==> src/rtl/dsm_pkg.sv <==
// Shared constants and width helpers for the delta-sigma datapath.
package dsm_pkg;

  localparam int CIC_ORDER = 3;

  // A stream bit of 1 weighs +DSM_BIT_WEIGHT, a 0 weighs -DSM_BIT_WEIGHT.
  localparam int DSM_BIT_WEIGHT = 1;

  function automatic int cic_acc_width(input int dec_log2);
    return CIC_ORDER * dec_log2 + 2;
  endfunction

  function automatic int cic_out_shift(input int dec_log2, input int out_width);
    return CIC_ORDER * dec_log2 + 1 - out_width;
  endfunction

endpackage

==> src/rtl/dsm_cic_decimator_if.sv <==
// Bit-stream input and PCM output bundle of the CIC decimator.
interface dsm_cic_decimator_if #(
  parameter int OUT_WIDTH = 16
);
  logic                        clk_en;
  logic                        dsm_in;
  logic signed [OUT_WIDTH-1:0] pcm_out;
  logic                        pcm_valid;

  modport master (output clk_en, output dsm_in, input pcm_out, input pcm_valid);
  modport slave  (input clk_en, input dsm_in, output pcm_out, output pcm_valid);
endinterface

==> src/rtl/dsm_cic_comb.sv <==
// One CIC differentiator stage: out = in - previous in, advanced by valid_in.
module dsm_cic_comb #(
  parameter int ACC_W = 20
) (
  input  logic             clk,
  input  logic             rst,
  input  logic             valid_in,
  input  logic [ACC_W-1:0] data_in,
  output logic             valid_out,
  output logic [ACC_W-1:0] data_out
);
  logic [ACC_W-1:0] dly_q, dly_d;
  logic [ACC_W-1:0] out_q, out_d;
  logic             vld_q, vld_d;

  always_comb begin
    dly_d = dly_q;
    out_d = out_q;
    vld_d = valid_in;
    if (valid_in) begin
      out_d = data_in - dly_q;
      dly_d = data_in;
    end
  end

  always_ff @(posedge clk) begin
    if (rst) begin
      dly_q <= '0;
      out_q <= '0;
      vld_q <= 1'b0;
    end else begin
      dly_q <= dly_d;
      out_q <= out_d;
      vld_q <= vld_d;
    end
  end

  assign valid_out = vld_q;
  assign data_out  = out_q;
endmodule

==> src/rtl/dsm_cic_decimator.sv <==
// Third-order CIC decimator turning a 1-bit DSM stream into signed PCM.
module dsm_cic_decimator
  import dsm_pkg::*;
#(
  parameter int OUT_WIDTH = 16,
  parameter int DEC_LOG2  = 6
) (
  input logic                 clk,
  input logic                 rst,
  dsm_cic_decimator_if.slave  bus
);
  localparam int ACC_W = cic_acc_width(DEC_LOG2);
  localparam int SH    = cic_out_shift(DEC_LOG2, OUT_WIDTH);
  localparam logic signed [ACC_W-1:0] SAT_MAX =
    ACC_W'((longint'(1) << (OUT_WIDTH - 1)) - 1);
  localparam logic signed [ACC_W-1:0] SAT_MIN = -SAT_MAX - 1;

  logic [ACC_W-1:0]    x;
  logic [ACC_W-1:0]    i1_q, i1_d, i2_q, i2_d, i3_q, i3_d;
  logic [ACC_W-1:0]    samp_q, samp_d;
  logic                strobe_q, strobe_d;
  logic [DEC_LOG2-1:0] cnt_q, cnt_d;

  assign x = bus.dsm_in ? ACC_W'(DSM_BIT_WEIGHT) : -ACC_W'(DSM_BIT_WEIGHT);

  // Each integrator consumes the pre-edge value of the one before it.
  always_comb begin
    i1_d     = i1_q;
    i2_d     = i2_q;
    i3_d     = i3_q;
    cnt_d    = cnt_q;
    samp_d   = samp_q;
    strobe_d = 1'b0;
    if (bus.clk_en) begin
      i1_d  = i1_q + x;
      i2_d  = i2_q + i1_q;
      i3_d  = i3_q + i2_q;
      cnt_d = cnt_q + 1'b1;
      if (cnt_q == '1) begin
        samp_d   = i3_q;
        strobe_d = 1'b1;
      end
    end
  end

  always_ff @(posedge clk) begin
    if (rst) begin
      i1_q     <= '0;
      i2_q     <= '0;
      i3_q     <= '0;
      cnt_q    <= '0;
      samp_q   <= '0;
      strobe_q <= 1'b0;
    end else begin
      i1_q     <= i1_d;
      i2_q     <= i2_d;
      i3_q     <= i3_d;
      cnt_q    <= cnt_d;
      samp_q   <= samp_d;
      strobe_q <= strobe_d;
    end
  end

  logic [ACC_W-1:0] c1, c2, c3;
  logic             c1_vld, c2_vld, c3_vld;

  dsm_cic_comb #(.ACC_W(ACC_W)) u_comb1 (
    .clk(clk), .rst(rst), .valid_in(strobe_q), .data_in(samp_q),
    .valid_out(c1_vld), .data_out(c1)
  );
  dsm_cic_comb #(.ACC_W(ACC_W)) u_comb2 (
    .clk(clk), .rst(rst), .valid_in(c1_vld), .data_in(c1),
    .valid_out(c2_vld), .data_out(c2)
  );
  dsm_cic_comb #(.ACC_W(ACC_W)) u_comb3 (
    .clk(clk), .rst(rst), .valid_in(c2_vld), .data_in(c2),
    .valid_out(c3_vld), .data_out(c3)
  );

  // The last comb register holds between samples, so the output holds too.
  logic signed [ACC_W-1:0] shifted, sat;

  always_comb begin
    shifted = signed'(c3) >>> SH;
    sat     = shifted;
    if (shifted > SAT_MAX) begin
      sat = SAT_MAX;
    end else if (shifted < SAT_MIN) begin
      sat = SAT_MIN;
    end
  end

  assign bus.pcm_out   = sat[OUT_WIDTH-1:0];
  assign bus.pcm_valid = c3_vld;
endmodule
==> src/flat_wrapper.sv <==
// flat-port wrapper written by rule: the top's interface ports become plain ports
module dsm_cic_decimator_flat import dsm_pkg::*;
#(
  parameter int OUT_WIDTH = 16,
  parameter int DEC_LOG2  = 6
)
  (clk, rst, bus_clk_en, bus_dsm_in, bus_pcm_out, bus_pcm_valid);
  dsm_cic_decimator_if #(.OUT_WIDTH(OUT_WIDTH)) bus_i ();
  input logic clk;
  input logic rst;
  input wire logic [$bits(bus_i.clk_en)-1:0] bus_clk_en;
  input wire logic [$bits(bus_i.dsm_in)-1:0] bus_dsm_in;
  output wire logic [$bits(bus_i.pcm_out)-1:0] bus_pcm_out;
  output wire logic [$bits(bus_i.pcm_valid)-1:0] bus_pcm_valid;
  assign bus_i.clk_en = bus_clk_en;
  assign bus_i.dsm_in = bus_dsm_in;
  assign bus_pcm_out = bus_i.pcm_out;
  assign bus_pcm_valid = bus_i.pcm_valid;
  dsm_cic_decimator #(.OUT_WIDTH(OUT_WIDTH), .DEC_LOG2(DEC_LOG2)) u_core (.clk(clk), .rst(rst), .bus(bus_i));
endmodule
==> config.mk <==
export PLATFORM = ihp-sg13g2
export DESIGN_NAME = dsm_cic_decimator_flat
export DESIGN_NICKNAME = d
export VERILOG_FILES = /design/src/rtl/dsm_pkg.sv /design/src/rtl/dsm_cic_decimator_if.sv /design/src/rtl/dsm_cic_comb.sv /design/src/rtl/dsm_cic_decimator.sv /design/src/flat_wrapper.sv
export SDC_FILE = /design/constraint.sdc
export NUM_CORES = 1
export LEC_CHECK = 0
export BUFFER_PORTS_ARGS = -buffer_cell sg13g2_buf_2
export CAP_MARGIN = 20
export CORE_ASPECT_RATIO = 1.4
export CORE_UTILIZATION = 44
export DETAILED_ROUTE_END_ITERATION = 10
export SLEW_MARGIN = 20
export SYNTH_ARGS = -nofsm -noshare
export SYNTH_HDL_FRONTEND = slang
export SYNTH_SLANG_ARGS = --single-unit
==> constraint.sdc <==
create_clock -name clk -period 3.3 [get_ports clk]
set_input_delay 0.825 -clock clk [delete_from_list [all_inputs] [get_ports clk]]
set_output_delay 0.825 -clock clk [all_outputs]
set_load 0.01 [all_outputs]
==> results.md, run 1 <==
* Outcome: complete, no violations
* Largest net degree at the start of global routing at 9
* # hold bufs at CTS at 0
* Commonest non-fill, non-tap cells in the layout: nand2_1, nor2_1, dfrbpq_1, tiehi, a21oi_1
* Metal4 Use GR at 0.178%
* Avg Cell Area, Syn at 13.7 um^2
* # DRC at 0
* Max-fanout violation count at 0
* Biggest area consumer among synthesized cells: dfrbpq_1
* Worst hold path type: flip-flop to flip-flop
* PwrDens at 222 nW/um^2
* Post-cts repair resize count at 0
* Worst Tran Pin Value at 0.387 ns
* Nets@finish at 2,026
* CTS tree: built
* Area growth from synthesis to layout at 7.99%
* Worst IR drop on VDD at 0.0110 V
* Fmax at about 390 MHz
* Initial antenna violation count at 0
* Startpoint types: primary input
* Number of global-route vias before repair at 10,831
* Yosys reg bits at about 210
* Worst setup EP type: flip-flop
* Initial core utilization at 44.4%
* CP max FO at 7
* Die height at 321 um
* Clk Latency, worst-skew pair at between 0.2 and 0.3 ns
* Clock tree sinks at 207
* Most congested layer reported by global routing: Metal2
* Ant. Diodes at 0
* Max Cap Viol at 0
* Worst EP required at 3.42 ns
* Aggregate negative setup slack at 0 ns
* I/O Pins at 21
* Slew Limit Fails at 0
* Die width at ~240 um
* First-pass GRT wire length at 62,600 um
* Worst r2r path cells at 12
* N_taps at 0
* Worst Setup Slack, final at 0.749 ns
* H-tree depth at 2
* Post-route ant nets at 0
* Final Hold Fails at 0
* Total GRT Usage at under 10%
* Most used DFF post-synth: dfrbpq_1
* Grt Metal3 use at 8.39%
* Layout cell share with drive strength beyond 1 at 3.41%
* Finished Core Util at 48.0%
* Initial DRT Pass Iterations at 5
* Share of the synthesized area in the top cell type at 39.6%
* Synth Instances at 1,875
* Wire per inst at about 18 um
* Register area share after synthesis at between 30% and 40%
* Clock root buffer: buf_16
* RSZ-0062 raised after global routing: no
* Clock Path Buffers at 3
* Synth top area cells: dfrbpq_1, xnor2_1, nand2_1
* Data arrival, critical path at 2.67 ns
* Metal2 Use GR at 18.3%
* Commonest non-fill, non-tap cell in the layout: nand2_1
* Synth cell types at 36
* Via count at 11,085
* Final wirelength at 36,600 um
* Min Tclk post-route at 2.55 ns
* Reg2reg start: u_core.u_comb1.data_out[0]$_SDFFE_PP0P_
* Total CTS buffers at 31
* RD Place Congestion at 0.468
* Core ar. at roughly 58,000 um^2
* PortBufs at 20
* Worst slack, placed at 0.564 ns
* Clk slew on worst S/H paths at 0.03 ns
* Synth warn at 1
* Min-delay src: u_core.i3_q[10]$_SDFFE_PP0P_
* Crit. Startpoint: bus_dsm_in
* Rel. slew slack at roughly 85%
* Cell Area, Synth at 25,600 um^2
* Post-DP HPWL at 28,000 um
* Grt ovf at 0
* Die Area at approximately 77,000 um^2
* Final setup viols at 0
* Static Leak at 1980 nW
* Initial DRC count at 541
* Hold path depth at 2
* Hold WS at 0.303 ns
* Rows at 75
* Clock Skews at about 0.0059 ns
* Total Power at 6.14 mW
* Vias per inst at 5.48
* Fin crit share at 77.3%
* Setup bufs post-CTS at 0
* Worst Setup Path Type: primary input to flip-flop
-- path summary, 6_finish.rpt --
check / end / slack [ns]
hold reg to reg: u_core.samp_q[10]$_SDFFE_PP0P_ / 0.30
setup / recovery: u_core.i1_q[18]$_SDFFE_PP0P_ / 0.75
hold / removal: u_core.samp_q[10]$_SDFFE_PP0P_ / 0.30
setup reg to reg: u_core.u_comb2.data_out[18]$_SDFFE_PP0P_ / 0.80
-- layer usage --
layer	wire (um)	share of wire, %
Metal5	0	0
Metal4	1070	2.9
Metal2	22500	61
Metal3	13100	36
-- layout make-up --
type / instances / area [um^2]
fill: 3456 / 30000
timing repair buffer: 131 / 989
sequential: 207 / 10100
inverter: 61 / 332
clock buffer: 33 / 1500
tie: 207 / 1500
clock inverter: 1 / 5.44
multi-input combinational: 1383 / 13200
-- flip-flops by register name (all words and copies together), names as in the netlist --
signal and count:
u_core.u_comb2.data_out 20, u_core.u_comb1.data_out 20, u_core.u_comb1.dly_q 20, u_core.u_comb3.valid_out 1, u_core.u_comb3.dly_q 20, u_core.cnt_q 6
u_core.i1_q 20, u_core.i3_q 20, u_core.i2_q 20, u_core.u_comb3.data_out 17, u_core.u_comb1.valid_out 1, u_core.strobe_q 1
u_core.u_comb2.valid_out 1, u_core.samp_q 20, u_core.u_comb2.dly_q 20
-- worst max-delay path, stage by stage --
cell and delay (ns):
buf_2 0.07, buf_1 0.13, a21oi_1 0.11, nor4_1 0.27, nor2_1 0.10, nor4_1 0.30
nor2_1 0.08, o21ai_1 0.24, nor2_1 0.14, and4_1 0.12, mux2_1 0.12, xnor2_1 0.09
nor2_1 0.07
-- cell families after synthesis --
group,Yosys count,share of synthesized area [%]
buffers and inverters,284,8.85
AOI/OAI and AO/OA,341,13.0
xor gates and xnor gates,186,10.5
DFF,207,39.6
other,1,0.0283
and+or+nand+nor,841,27.0
muxes,15,1.06
-- per-stage QoR --
stage	cells	area, um^2
floorplan	2081	27100
global placement	1989	26200
detailed placement	1989	26200
CTS	2023	27700
global route	2023	27700
finish	2023	27700
-- cell usage after synthesis (2+ instances only) --
library cell / instances
nor2b_1: 68
nor3_1: 29
a221oi_1: 20
and3_1: 6
nand4_1: 11
nand2_2: 2
inv_1: 61
nand3_1: 29
a21oi_1: 174
and4_1: 4
xnor2_1: 135
or3_1: 5
nor2_1: 242
nor2_2: 2
a22oi_1: 18
nand3b_1: 7
xor2_1: 51
o21ai_1: 104
dfrbpq_1: 207
mux2_1: 15
nand2_1: 265
a21oi_2: 4
nor2b_2: 5
and2_1: 26
buf_1: 179
nand2b_1: 95
nor4_1: 15
buf_4: 20
or2_1: 24
a21o_1: 21
or4_1: 4
buf_8: 9
buf_2: 15
-- power breakdown --
part	switching [mW]	internal, mW	total [mW]
combinational	0.218	0.157	0.375
sequential	0.0680	3.50	3.57
clock	0.737	1.45	2.19
Note: power is estimated with default switching activity, not from simulation.
==> run 2, diff against run 1 <==
Clock period 3.3 ns to 2.6 ns, I/O delays scaled along.
==> run 2 against run 1 <==
Global-route usage is 0.059 points higher. Sequential share of layout area is 0.072 points lower. Die area stayed put. Clock-buffer cell count stayed put. Register-to-register slack worse by 0.52 ns. Critical path depth is 1 lower. Clock skew is 0.00056 ns lower. Non-clock buffer count is 3 higher. Cell count is 0.15% higher. Utilization is 0.094 points higher. Routed wire length is 2.4% higher. Via count is 1.4% higher. Largest cell class unchanged. Highest routed layer unchanged.
==> results.md, run 2 (synthesis gave the netlist of run 1 again) <==
* Total CTS buffers at 31
* Clock tree sinks at 207
* Post-cts repair resize count at 0
* # DRC at 0
* I/O Pins at 21
* Finished Core Util at between 40% and 50%
* RSZ-0062 raised after global routing: no
* Fin crit share at 89.3%
* First-pass GRT wire length at 62,900 um
* Initial DRC count at 570
* Worst EP required at 2.73 ns
* Fin area at ~28,000 um^2
* Placement Cell Area at 26,200 um^2
* Clock root buffer: buf_16
* Area taken by multi-input logic gates at 13,200 um^2
* Metal4 wire len at 1660 um
* Nets@finish at 2,029
* Worst slack, placed at 0.164 ns
* Commonest non-fill, non-tap cell in the layout: nand2_1
* Aggregate negative setup slack at 0 ns
* Routed Metal2 length at 22,600 um
* Hold path depth at 2
* Vias per inst at 5.55
* Post-route ant nets at 0
* Initial antenna violation count at 0
* Worst hold path type: flip-flop to flip-flop
* CTS tree: built
* Worst Tran Pin Value at 0.370 ns
* # hold bufs at CTS at 0
* Area growth from synthesis to layout at 8.20%
* Total Power at 7.80 mW
* Non-Filler Instances at roughly 2,000
* Clock Skews at 0.00534 ns
* Data arrival, critical path at approximately 2.5 ns
* Die Area at approximately 77,000 um^2
* Wire per inst at 18.5 um
* Largest net degree at the start of global routing at 9
* Metal3 routed WL at 13,300 um
* CP Buf/Inv Count at 0
* PwrDens at approximately 280 nW/um^2
* Die width at 239 um
* Layout cell share with drive strength beyond 1 at under 10%
* CP Cell Sequence: a22oi_1 > o21ai_1 > a21o_1 > a221oi_1 > o21ai_1 > nor4_1 > or3_1 > nor2_1 > a221oi_1 > mux2_1 > xor2_1 > nor2_1
* Post-DP HPWL at 28,600 um
* Worst setup EP type: flip-flop
* Hold WS at 0.289 ns
* Stages on worst setup path at 12
* Rows at 75
* Grt ovf at 0
* N_taps at 0
* Slew Limit Fails at 0
* Clk Latency, worst-skew pair at around 0.25 ns
* Outcome: complete, no violations
* Max Cap Viol at 0
* Fmax at 430 MHz
* RD Place Congestion at 0.457
* CP max-delay cell: a221oi_1
* Worst IR drop on VDD at 0.00837 V
* Slowest cell delay on critical path at approximately 0.34 ns
* Max-fanout violation count at 0
* Clock Path Buffers at 3
* Core ar. at just under 60,000 um^2
* Worst r2r path cells at 12
* CP max FO at 7
* Ant. Diodes at 0
* Via count at 11,237
* Worst Setup Slack, final at 0.277 ns
* Register area at 10,100 um^2
* PortBufs at 20
* Final setup viols at 0
* Top delay family on crit path: compound AO/OA/AOI/OAI gates
* Worst Setup Path Type: flip-flop to flip-flop
* Die height at 321 um
* Commonest non-fill, non-tap cells in the layout: nand2_1, nor2_1, dfrbpq_1, tiehi, a21oi_1
* Final wirelength at 37,500 um
* Total GRT Usage at 6.48%
* Final Hold Fails at 0
* Placed cells at 1,992
* Initial DRT Pass Iterations at 4
* Number of global-route vias before repair at approximately 11,000
* Setup bufs post-CTS at 0
* Clk slew on worst S/H paths at 0.02 ns
* Fillers at roughly 3,500
* Initial core utilization at between 40% and 50%
* Startpoint types: flip-flop
* Static Leak at 1970 nW
* H-tree depth at 2
* Min Tclk post-route at 2.32 ns
* Rel. slew slack at approximately 85%
==> run 2: worst min-delay path, cell delays in order, from the launching register on <==
cell	delay, ns
dfrbpq_1	0.17
nand2_1	0.03
a21oi_1	0.05
==> run 2: per-layer routing <==
layer / global-route usage, % / share of wire [%] / vias up
Metal3: 8.44 / 35 / 274
Metal5: 0 / 0 / -
Metal2: 18.3 / 60 / 4705
Metal1: - / - / 6258
Metal4: 0.338 / 4.4 / 0
==> run 2: path summary, 6_finish.rpt <==
| check | start | to | slack (ns) |
|---|---|---|---|
| min | u_core.i3_q[10]$_SDFFE_PP0P_ | u_core.samp_q[10]$_SDFFE_PP0P_ | 0.29 |
| max reg2reg | u_core.i2_q[1]$_SDFFE_PP0P_ | u_core.i3_q[19]$_SDFFE_PP0P_ | 0.28 |
| min reg2reg | u_core.i3_q[10]$_SDFFE_PP0P_ | u_core.samp_q[10]$_SDFFE_PP0P_ | 0.29 |
| max | u_core.i2_q[1]$_SDFFE_PP0P_ | u_core.i3_q[19]$_SDFFE_PP0P_ | 0.28 |
==> run 2: power by group <==
part           internal, mW  switching, mW
Clock                  1.85          0.939
Sequential             4.44         0.0864
Combinational         0.198          0.283
==> run 2: area by class of cell <==
type | count | area share, %
multi-input cells | 1383 | 47.6
inverters | 61 | 1.20
flip-flops and latches | 207 | 36.6
tie cells | 207 | 5.42
clock inverters | 1 | 0.0196
clock buffers | 33 | 5.40
repair buffers | 134 | 3.76
